==> src/rtl/std_delay_catcher.sv <==
// std_delay_catcher: credit-gated receiver for a fixed-latency, no-backpressure
// pipeline. Results are captured into a circular buffer and handed downstream
// on a valid/ready handshake; credits bound in-flight work so nothing is lost.
module std_delay_catcher #(
  parameter int unsigned DEPTH = 4,
  parameter int unsigned WIDTH = 1,
  parameter type         TYPE  = logic [WIDTH-1:0]
) (
  input  logic                       i_clk,
  input  logic                       i_rst,
  input  logic                       i_issue_valid,
  output logic                       o_issue_ready,
  input  logic                       i_pipe_valid,
  input  TYPE                        i_pipe_d,
  output logic                       o_valid,
  input  logic                       i_ready,
  output TYPE                        o_d,
  output logic [$clog2(DEPTH+1)-1:0] o_credits,
  output logic                       o_error
);

  localparam int unsigned CW = $clog2(DEPTH + 1);
  localparam int unsigned PW = (DEPTH > 1) ? $clog2(DEPTH) : 1;
  localparam logic [CW-1:0] FULL = CW'(DEPTH);
  localparam logic [PW-1:0] LAST = PW'(DEPTH - 1);

  TYPE           mem [DEPTH];
  logic [PW-1:0] wr_ptr;
  logic [PW-1:0] rd_ptr;
  logic [PW-1:0] wr_ptr_nxt;
  logic [PW-1:0] rd_ptr_nxt;
  logic [CW-1:0] count;
  logic [CW-1:0] count_nxt;
  logic [CW-1:0] credits_nxt;
  logic          issue;
  logic          pop;
  logic          push;
  logic          err_nxt;
  TYPE           head_nxt;

  // Handshake decode, pointer/occupancy/credit next-state and next head entry.
  always_comb begin
    issue       = i_issue_valid & o_issue_ready;
    pop         = o_valid & i_ready;
    // A full buffer still takes a result when the head leaves in the same cycle.
    push        = i_pipe_valid & ((count != FULL) | pop);
    wr_ptr_nxt  = wr_ptr;
    rd_ptr_nxt  = rd_ptr;
    count_nxt   = count;
    credits_nxt = o_credits;

    if (push) begin
      wr_ptr_nxt = (wr_ptr == LAST) ? '0 : wr_ptr + 1'b1;
    end
    if (pop) begin
      rd_ptr_nxt = (rd_ptr == LAST) ? '0 : rd_ptr + 1'b1;
    end

    case ({push, pop})
      2'b10:   count_nxt = count + 1'b1;
      2'b01:   count_nxt = count - 1'b1;
      default: count_nxt = count;
    endcase

    // Issue is gated by o_issue_ready, so the decrement cannot underflow;
    // a pop with every credit already home is clamped and flagged.
    case ({issue, pop})
      2'b10:   credits_nxt = o_credits - 1'b1;
      2'b01:   credits_nxt = (o_credits == FULL) ? o_credits : o_credits + 1'b1;
      default: credits_nxt = o_credits;
    endcase

    err_nxt = o_error | (i_pipe_valid & ~push) | (pop & (o_credits == FULL));

    // The slot being written becomes the head only when it is the sole entry.
    head_nxt = (push && (wr_ptr == rd_ptr_nxt)) ? i_pipe_d : mem[rd_ptr_nxt];
  end

  // Buffer storage; contents are qualified by the occupancy counter.
  always_ff @(posedge i_clk) begin
    if (push) begin
      mem[wr_ptr] <= i_pipe_d;
    end
  end

  // Control state and registered outputs.
  always_ff @(posedge i_clk or negedge i_rst) begin
    if (!i_rst) begin
      wr_ptr        <= '0;
      rd_ptr        <= '0;
      count         <= '0;
      o_credits     <= FULL;
      o_issue_ready <= 1'b1;
      o_valid       <= 1'b0;
      o_d           <= '0;
      o_error       <= 1'b0;
    end else begin
      wr_ptr        <= wr_ptr_nxt;
      rd_ptr        <= rd_ptr_nxt;
      count         <= count_nxt;
      o_credits     <= credits_nxt;
      o_issue_ready <= (credits_nxt != '0);
      o_valid       <= (count_nxt != '0);
      if (count_nxt != '0) begin
        o_d <= head_nxt;
      end
      o_error       <= err_nxt;
    end
  end

endmodule

==> config.mk <==
export PLATFORM = asap7
export DESIGN_NAME = std_delay_catcher
export DESIGN_NICKNAME = d
export VERILOG_FILES = /design/src/rtl/std_delay_catcher.sv
export SDC_FILE = /design/constraint.sdc
export NUM_CORES = 1
export LEC_CHECK = 0
export ABC_AREA = 1
export BUFFER_PORTS_ARGS = -buffer_cell BUFx2_ASAP7_75t_R
export CORE_UTILIZATION = 53
export CORNER = WC
export CTS_CLUSTER_SIZE = 10
export DETAILED_ROUTE_END_ITERATION = 8
export PLACE_DENSITY = 0.77
export SLEW_MARGIN = 20
export SYNTH_ARGS = -nofsm -noshare
export SYNTH_HDL_FRONTEND = slang
export SYNTH_SLANG_ARGS = --single-unit
==> constraint.sdc <==
# times in ps, capacitances in fF
create_clock -name i_clk -period 490 [get_ports i_clk]
set_input_delay 98 -clock i_clk [delete_from_list [all_inputs] [get_ports i_clk]]
set_output_delay 98 -clock i_clk [all_outputs]
set_load 0.5 [all_outputs]
; Yosys cells after proc, flatten, opt, wreduce, memory -nomap -nowiden
; Memory sizes are Yosys's and may differ from the RTL's. A register that Yosys moved wholly into a read port is not among the register bits.
; Index checks and enable logic that the tools add are counted.
[totals]
regBits = 13
wordCells = 42
mem_bits_rw = 4
mem_count = 1
[op_classes]
bitwise = 9
muxes = 8
n_eq_ne = 8
reduce_logical = 3
n_addsub = 6
[mem_list]
columns = memory, words, width, rd, rd_clocked_by_memory_dff, write_ports, line
row1 = mem, 4, 1, 1, 1, 1, 27  ; TYPE mem [DEPTH];
[op_table]
columns = op, n
row1 = one-hot mux 3 bit (2 select lines), 2
row2 = "equality test 2 bit, second input constant", 4
row3 = "adder 3 x 1 -> 3 bit, second input constant", 2
row4 = 2-to-1 mux 2 bit, 3
row5 = nonzero test 3 bit, 2
row6 = "subtractor 3 x 1 -> 3 bit, second input constant", 2
row7 = AND 1 bit, 5
row8 = "adder 2 x 1 -> 2 bit, second input constant", 2
row9 = "equality test 2 x 1 -> 1 bit, second input constant", 2
row10 = "equality test 3 bit, second input constant", 1
row11 = 2-to-1 mux 3 bit, 1
row12 = "!= test 3 bit, second input constant", 1
row13 = OR 1 bit, 3
row14 = 2-to-1 mux 1 bit, 2
row15 = logical NOT 1 bit, 1
row16 = inverter 1 bit, 1

; Depth between registers and ports, before layout
; Gate-level depths: netlist of the first run.
[depth]
word_depth = 7
depth_mapped = 11
ltp_nobuf = 11

; Worst setup path after synthesis of the first run
; OpenSTA, ideal clock, no wires.
[synth_path]
path_type = register to register
from = register o_valid
to = register o_d (read register of mem)
path_slack_ps = 1.3
setup_ps = 35.6
path_buffers = 0
synth_period_minus_slack_ps = 488.7
path_stages_with_launch = 12
arrival_time_ps = 453.1
cell_sequence = DFFASRHQNx1 INVx5 NAND2x2 NOR2x2 FAx1 INVx1 OAI21x1 NAND2x2 NOR2x2 NAND2x2 NAND2x2 NAND2x2
[synth_between]
elab_chain_cells = 6
[synth_rtl]
columns = item, line
row1 = from (decl), 15  ; output logic o_valid,
row2 = from (signal assigned), 103  ; o_valid <= (count_nxt != '0);
row3 = AND 1 bit *, 44  ; pop = o_valid & i_ready;
row4 = OR 1 bit, 46  ; push = i_pipe_valid & ((count != FULL) | pop);
row5 = AND 1 bit, 46
row6 = equality test 2 x 1 -> 1 bit or equality test 2 bit (tied branches), 59  ; case ({push, pop})
row7 = one-hot mux 3 bit (2 select lines) *, 59
row8 = net count_nxt[1], 33  ; logic [CW-1:0] count_nxt;
row9 = nonzero test 3 bit *, 104  ; if (count_nxt != '0) begin
row10 = to (decl), 17  ; output TYPE o_d,
; Mark *: on every way through the listed nets, which the timed path passes. The rest lies on a longest branch.
; A chain may end at the register's enable or synchronous reset.

; Worst setup path after layout of the first run
; Same ends and word-level chain as after synthesis.

==> results.txt, run 1 <==
FILL cells - 166
Synth area leaders - DFFASRHQNx1 31%, NAND3x1 8.3%, DFFHQNx1 6.7%, INVx1 6.6%, OAI21x1 6.1%
Cell with the most instances after synthesis - INVx1
Initial Utilization - 56.57%
Post-synth top area cell - DFFASRHQNx1
Status - finished, final reports clean
Max Cap Viol - 0
Setup ws final - 32.27 ps
Detailed-placement wirelength estimate - 201.9 um
Pwr dens - 11310 mW/mm^2
Latest clock arrival within the worst-skew pair - 66 ps
Peak supply drop - 6.119 mV
Yosys warnings - 1
Logic pwr share - 57.9%
Asr flop ratio synth - 77.78%
Drt wl/cell - 1.191 um
Register area share after synthesis - 37.37%
Switching pwr - 100.2 uW
Hold_buf cts - 0
FMAX - 2185 MHz
Total power - 231.4 uW
Die width - 7.716 um
Post-synthesis cell area - 17.32 um^2
Root Driver - BUFx2
Vias in the first global route - 1012
Post-Route WL - 237 um
GP Congestion - 0.4679
Die H - 7.716 um
Worst path required time - 536 ps
Worst Path Arrival - 504 ps
Clk buf depth - 2
Initial DRC Count - 11
Dpl cell area - 20.08 um^2
Net Sw Frac - 43.29%
Full die area - 59.54 um^2
Area Growth Syn to Fin - 18.18%
Vias/cell - 5.342
Pint - 131.1 uW
Pre-CTS WS - 22.34 ps
Skew final - 5.501 ps
DRC - 0
Clk pin slew, worst setup/hold paths - 48 ps
Total number of vias - 1063
Post-route ant nets - 0
Placed insts - 195
Synth unique cells - 26
Num CTS Buffers - 3
Total Routing Usage GR - 5.292%
Ys flop type - DFFASRHQNx1
Post-CTS sizing - 0
RSZ-0062 raised after global routing - no
Drt pass-1 iters - 2
Port bufs - 12
Final hold slack - 30.72 ps
Worst-path fanout max - 4
Sequential share of power - 33.2%
Critical Path Start Type - flip-flop
Remaining global-route overflow - 0
Top Ports - 13
Fin. Hold Viols - 0
Flop and latch count out of synthesis - 18
Syn avg cell area - 0.1353 um^2
Crit Path Class - reg2reg
Core Area - 30.62 um^2
Final period utilization - 93.41%
Share of the synthesized area in the top cell type - 30.64%
Setup TNS - 0 ps
Gate Count Post-Synth - 128
Final instance area - 20.47 um^2
Final Max Slew Viols - 0
Clock share of power - 8.9%
Crit path time final - 457.7 ps
Leakage - 171.7 nW
# H-tree levels - 1
Setup Viol. Count Final - 0
Row cnt - 20
Final nets - 167
CTS tree - done
Worst min path class - in2async
Finished Layout Cells - 199
Setup Buffers After CTS - 0
Slew Limit Headroom - 67.77%
First-pass GRT wire length - 425 um
Slew at the pin closest to its max-slew limit - 103.1 ps
Diode count - 0
CP Capture Type - flip-flop
Largest net degree at the start of global routing - 15
Utilization after layout - 66.86%
Clock Sinks - 18
Most frequent cells after synthesis - 26 x INVx1, 14 x DFFASRHQNx1, 9 x NAND3x1, 9 x NOR2x1, 9 x OAI21x1
Share of cells above drive strength 1 - 26.42%
## worst paths after layout
| kind | from | to | slack [ps] | cells past startpoint |
|---|---|---|---|---|
| max in group asynchronous | i_rst | o_credits[2] | 396 | 1 |
| setup reg to reg | o_valid | o_d | 32 | 11 |
| setup / recovery | o_valid | o_d | 32 | 11 |
| hold reg to reg | mem[3] | mem[3] | 99 | 2 |
| hold / removal | i_rst | count[2] | 31 | 1 |
| min in group i_clk | i_pipe_d | mem[0] | 68 | 2 |
## registers in the layout, summed over array words and instances (netlist names), 2 cells and up
| name | flops |
|---|---|
| mem | 4 |
| wr_ptr | 2 |
| o_credits | 3 |
| rd_ptr | 2 |
| count | 3 |
## worst max-delay path: stages (launching register included)
cell and delay, ps:
DFFASRHQNx1 119, INVx5 25, NAND2x2 25, NOR2x2 21, FAx1 85, INVx1 26
OAI21x1 25, NAND2x2 28, NOR2x2 26, NAND2x2 24, NAND2x2 18, NAND2x2 15
## cell families after synthesis
kind of cell	Yosys count	share of synthesized area, %
xor+xnor	6	5.556
simple gates	48	31.73
other cells	1	0.2525
fa+ha+maj	1	1.178
flops	18	37.37
compound gates	24	15.49
buf+inv	30	8.418
## layer usage
layer	wire length [um]	vias up	global-route usage (%)	share of wire, %
M2	98	578	13.07	41
M5	7	0	1.502	3.0
M6	0	0	0	0
M3	116	31	9.851	49
M1	-	446	-	-
M7	0	-	0	0
M4	15	8	1.612	6.3
## cell type report
cell class / count / area, um^2 / area share (%)
Multi-Input combinational cell: 79 / 9.346 / 45.66
Sequential cell: 18 / 6.474 / 31.62
Inverter: 29 / 1.385 / 6.766
Tap cell: 40 / 1.166 / 5.698
Timing Repair Buffer: 15 / 1.094 / 5.342
Tie cell: 14 / 0.6124 / 2.991
Clock buffer: 4 / 0.3937 / 1.923
## power by group through the flow
stage          logic [mW]  clock network (mW)  registers, mW
6_report            0.134              0.0207         0.0768
5_1_grt             0.141              0.0220         0.0782
4_1_cts             0.135              0.0209         0.0770
3_5_place_dp        0.135                   0         0.0783
3_3_place_gp        0.133                   0         0.0778
2_1_floorplan       0.121                   0         0.0745
## placed cells by master (no fill, tap or decap)
cell,instances
NOR3x1,2
NOR2x1,9
INVx5,1
AND4x2,1
INVx2,1
AO21x1,7
BUFx8,1
AOI22x1,1
OR3x1,2
DFFASRHQNx1,14
XOR2x2,6
AND3x1,7
INVx1,26
OAI21x1,9
TIEHIx1,14
AOI211x1,1
NAND2x1,5
BUFx2,18
OR2x2,1
INVx4,1
FAx1,1
DFFHQNx1,4
AND2x2,4
AOI21x1,6
NAND3x1,9
NOR2x2,2
NAND2x2,6
No activity file was read; power rests on OpenSTA's default activity.
==> run 2: changes to the inputs <==
--- a/config.mk
+++ b/config.mk
@@ -9,3 +9,3 @@
 export BUFFER_PORTS_ARGS = -buffer_cell BUFx2_ASAP7_75t_R
-export CORE_UTILIZATION = 53
+export CORE_UTILIZATION = 58
 export CORNER = WC
@@ -13,3 +13,3 @@
 export DETAILED_ROUTE_END_ITERATION = 8
-export PLACE_DENSITY = 0.77
+export PLACE_DENSITY = 0.8
 export SLEW_MARGIN = 20
==> constraint.sdc (replaced) <==
# times in ps, capacitances in fF
create_clock -name i_clk -period 460 [get_ports i_clk]
set_input_delay 0 -clock i_clk [delete_from_list [all_inputs] [get_ports i_clk]]
set_output_delay 0 -clock i_clk [all_outputs]
set_load 0.5 [all_outputs]
==> results.txt, run 2 (synthesized netlist as in run 1, its figures left out) <==
Leakage - 183.4 nW
Largest regs - mem x4, count x3, o_credits x3
Max Cap Viol - 0
Clock share of power - 7.8%
Peak supply drop - 6.617 mV
Status - finished with violations
DR WL M4 - 17 um
Switching pwr - 111.5 uW
Diode count - 0
Most common cell after layout, fill and taps aside - BUFx2
Most used cell, CP - NAND2x2
DRT M2 WL - 111 um
Num CTS Buffers - 3
Total number of vias - 1175
Slew Limit Headroom - 68.91%
Drt pass-1 iters - 2
Final Max Slew Viols - 0
FMAX - 2205 MHz
Crit path largest cell delay - 116 ps
Core Area - 27.70 um^2
Final instance area - 21.23 um^2
Clk pin slew, worst setup/hold paths - 50 ps
Critical Path, Cell by Cell - INVx5, NAND2x2, NOR2x2, FAx1, INVx1, OAI21x1, NAND2x2, NOR2x2, NAND2x2, NAND2x2, NAND2x2
Post-Route WL - 277 um
Share of cells above drive strength 1 - 31.58%
Detailed-placement wirelength estimate - 227.5 um
R2R Path End - o_d
R2R Setup Slk - 6 ps
Worst r2r src - o_valid
Worst Path Arrival - 496 ps
Fin. Hold Viols - 5
CP max-delay cell - DFFASRHQNx1
Vias/cell - 5.622
First-pass GRT wire length - 486 um
Max FFs per register - 4
Worst-path fanout max - 2
Worst path required time - 502 ps
Logic pwr share - 60.5%
Setup TNS - 0 ps
Final nets - 179
Pwr dens - 11980 mW/mm^2
Crit Path Class - reg2reg
Area occupied by multi-input gates - 9.346 um^2
Final period utilization - 98.60%
Failing checks - hold timing
Critical Path Start Type - flip-flop
Worst reg2reg path depth - 11
Worst min path class - in2async
Sequential share of power - 31.8%
Total Routing Usage GR - 6.487%
Remaining global-route overflow - 0
Setup Viol. Count Final - 0
Utilization after layout - 76.63%
Clock Sinks - 18
Crit path time final - 453.6 ps
Commonest non-fill, non-tap cells in the layout - 30 x BUFx2, 26 x INVx1, 14 x DFFASRHQNx1, 14 x TIEHIx1
Row cnt - 19
Skew final - 5.567 ps
Pint - 142.6 uW
Root Driver - BUFx2
RSZ-0062 raised after global routing - yes
Initial Utilization - 62.53%
DRC - 0
Net Sw Frac - 43.85%
# H-tree levels - 1
Dpl cell area - 20.16 um^2
Full die area - 55.71 um^2
CP Capture Type - flip-flop
Area Growth Syn to Fin - 22.56%
Die H - 7.464 um
Sequential Area - 6.474 um^2
Die width - 7.464 um
Post-route ant nets - 0
Top Ports - 13
CTS tree - done
Most flops, register - mem
Drt wl/cell - 1.325 um
Vias in the first global route - 1190
FILL cells - 141
Clk buf depth - 2
Total power - 254.3 uW
GP Congestion - 0.4886
Final hold slack - -1.380 ps
Slew at the pin closest to its max-slew limit - 99.50 ps
Port bufs - 12
Latest clock arrival within the worst-skew pair - 67 ps
Largest net degree at the start of global routing - 15
DR WL M3 - 140 um
Initial DRC Count - 16
-- run 2: cell types whose count changed in the layout (fill, tap and decap cells not counted) --
cell and change:
BUFx2 +12, BUFx4f +1, BUFx8 -1
-- run 2: power by group through the flow --
stage | clock (mW) | combinational (mW) | sequential [mW]
6_report | 0.0198 | 0.154 | 0.0807
5_1_grt | 0.0204 | 0.162 | 0.0823
4_1_cts | 0.0197 | 0.149 | 0.0809
3_5_place_dp | 0 | 0.147 | 0.0824
3_3_place_gp | 0 | 0.145 | 0.0818
2_1_floorplan | 0 | 0.129 | 0.0793
-- run 2: worst max-delay path by stage --
stage	from	to	slack, ps	depth (start not counted)
2_1_floorplan	o_valid	o_d	-29	11
3_3_place_gp	o_valid	o_d	16	11
3_5_place_dp	o_valid	o_d	5	11
4_1_cts	o_valid	o_d	5	11
5_1_grt	o_valid	o_d	-11	11
6_report	o_valid	o_d	6	11
-- run 2: critical path, delay by kind of cell, from the launching register on --
family                   cells  cell delay, ps
AND/OR/NAND/NOR              7             151
flip-flops                   1             116
adder cells (fa/ha/maj)      1              90
buffers and inverters        2              45
AO/OA/AOI/OAI                1              25
-- run 2: through the flow --
stage | cells | setup slack (ps) | hold WS [ps]
5_1_grt | 209 | -11.45 | 2.352
3_5_place_dp | 195 | 5.391 | 17.95
6_report | 209 | 6.445 | -1.380
2_1_floorplan | 141 | -28.70 | -42.84
4_1_cts | 205 | 5.407 | 0.4894
3_3_place_gp | 195 | 15.51 | 17.59
-- run 2: repair_timing --
| action | in CTS | in global routing |
|---|---|---|
| setup endpoints to repair | 1 | 1 |
| hold buffers | 5 | 0 |
| pin swaps | 0 | 4 |
| setup buffers | 1 | 4 |
| gates resized for setup | 0 | 0 |
| hold endpoints to repair | 18 | 0 |
-- run 2: cell type report --
type | count | share of cell area (%)
inverters | 29 | 6.525
repair buffers | 27 | 9.272
well taps | 38 | 5.220
tie cells | 14 | 2.885
flip-flops and latches | 18 | 30.49
clock buffers | 4 | 1.580
multi-input cells | 79 | 44.02
-- run 2: metal layers --
metal / share of wire, % / global-route usage, %
M6: 0 / 0
M5: 2.9 / 2.069
M7: 0 / 0
M3: 51 / 13.65
M4: 6.1 / 1.377
M2: 40 / 14.39
==> run 3: changes to the inputs <==
- MAX_ROUTING_LAYER: unset -> M5
==> results.txt, run 3 (synthesized netlist as in run 1, its figures left out) <==
Worst-path fanout max - 2
Final Max Slew Viols - 0
Row cnt - 19
Slew at the pin closest to its max-slew limit - 102.0 ps
Vias/cell - 5.577
Most common cell after layout, fill and taps aside - BUFx2
Pwr dens - 11990 mW/mm^2
Worst min path class - in2async
Largest regs - mem x4, count x3, o_credits x3
Clock Sinks - 18
Total Routing Usage GR - 8.536%
# H-tree levels - 1
Die width - 7.464 um
Most flops, register - mem
Drt pass-1 iters - 2
Die H - 7.464 um
Initial DRC Count - 6
Worst path required time - 502 ps
Skew final - 5.586 ps
Remaining global-route overflow - 0
DRC - 0
First-pass GRT wire length - 492 um
Worst Path Arrival - 495 ps
CP Launch Point - o_valid
DRT M2 WL - 112 um
DR WL M4 - 14 um
Worst reg2reg path depth - 11
Failing checks - hold timing
Max FFs per register - 4
Crit Path Class - reg2reg
Crit path time final - 453.1 ps
Clk buf depth - 2
R2R Setup Slk - 7 ps
Share of cells above drive strength 1 - 31.18%
R2R Path End - o_d
Slew Limit Headroom - 68.13%
Final hold slack - -1.029 ps
GP Congestion - 0.5095
Drt wl/cell - 1.346 um
Post-route ant nets - 0
Fin. Hold Viols - 4
Detailed-placement wirelength estimate - 227.2 um
Worst r2r src - o_valid
CTS tree - done
Diode count - 0
Total number of vias - 1160
Area Growth Syn to Fin - 22.14%
Full die area - 55.71 um^2
Setup Viol. Count Final - 0
Total power - 253.6 uW
DR WL M3 - 146 um
Status - finished with violations
Leakage - 181.9 nW
Critical Path Start Type - flip-flop
Num CTS Buffers - 3
Final instance area - 21.16 um^2
Largest net degree at the start of global routing - 15
Final nets - 178
Max Cap Viol - 0
Port bufs - 12
Commonest non-fill, non-tap cells in the layout - 29 x BUFx2, 26 x INVx1, 14 x DFFASRHQNx1, 14 x TIEHIx1
RSZ-0062 raised after global routing - yes
Top Ports - 13
CP Capture Type - flip-flop
Peak supply drop - 6.524 mV
End of the critical path - o_d
FMAX - 2207 MHz
Vias in the first global route - 1179
Final period utilization - 98.50%
Setup TNS - 0 ps
Core Area - 27.70 um^2
Initial Utilization - 62.53%
Clk pin slew, worst setup/hold paths - 50 ps
Dpl cell area - 20.16 um^2
Post-Route WL - 280 um
Root Driver - BUFx2
Latest clock arrival within the worst-skew pair - 67 ps
==> run 3: cell types whose count changed in the layout (fill, tap and decap cells not counted), sizes merged <==
cell | before | now
BUF | 31 | 30
==> run 3: cell type report <==
cell class / count / area [um^2]
Multi-Input combinational cell: 79 / 9.346
Fill cell: 143 / 6.546
Sequential cell: 18 / 6.474
Timing Repair Buffer: 26 / 1.895
Inverter: 29 / 1.385
Tap cell: 38 / 1.108
Tie cell: 14 / 0.6124
Clock buffer: 4 / 0.3353
==> run 3: power by group <==
group | total, mW | switching (mW) | internal (mW)
Sequential | 0.0808 | 0.0168 | 0.0640
Combinational | 0.153 | 0.0832 | 0.0698
Clock | 0.0197 | 0.0114 | 0.00832
Total | 0.254 | 0.111 | 0.142
==> run 3: how the worst min path moves through the flow <==
stage / to / slack (ps)
floorplan: o_credits[2] / -43
CTS: o_error / 0.3
finish: o_error / -1
global route: rd_ptr[1] / 0.3
global placement: count[2] / 18
detailed placement: o_error / 18
==> run 3: timing repair <==
item                                    in CTS  in global routing
hold endpoints to repair                    18                  0
pin swaps                                    0                  4
endpoints found under the setup margin       1                  1
setup buffers                                1                  3
resized for setup                            0                  0
hold buffers                                 5                  0
==> run 3: critical path: stages, from the launching register on <==
cell and delay (ps):
DFFASRHQNx1 116, INVx5 19, NAND2x2 22, NOR2x2 23, FAx1 90, INVx1 25, OAI21x1 25, NAND2x2 26
NOR2x2 23, NAND2x2 26, NAND2x2 17, NAND2x2 14
==> run 3: layer usage <==
layer / GRT usage (%) / up-vias / part of all wire [%]
M2: 14.39 / 641 / 40
M6: - / 0 / 0
M5: 1.848 / 0 / 2.5
M1: - / 468 / -
M4: 1.304 / 9 / 5.0
M7: - / - / 0
M3: 14.15 / 42 / 52
==> run 3: per-stage QoR <==
step	hold slack [ps]	std cells	setup slack [ps]	util (%)
6_report	-1.029	208	6.884	76.37
5_1_grt	0.3031	208	-8.302	76.37
4_1_cts	0.2691	205	5.277	75.58
3_5_place_dp	17.95	195	5.209	72.79
3_3_place_gp	17.60	195	15.42	72.79
2_1_floorplan	-42.84	141	-28.70	-
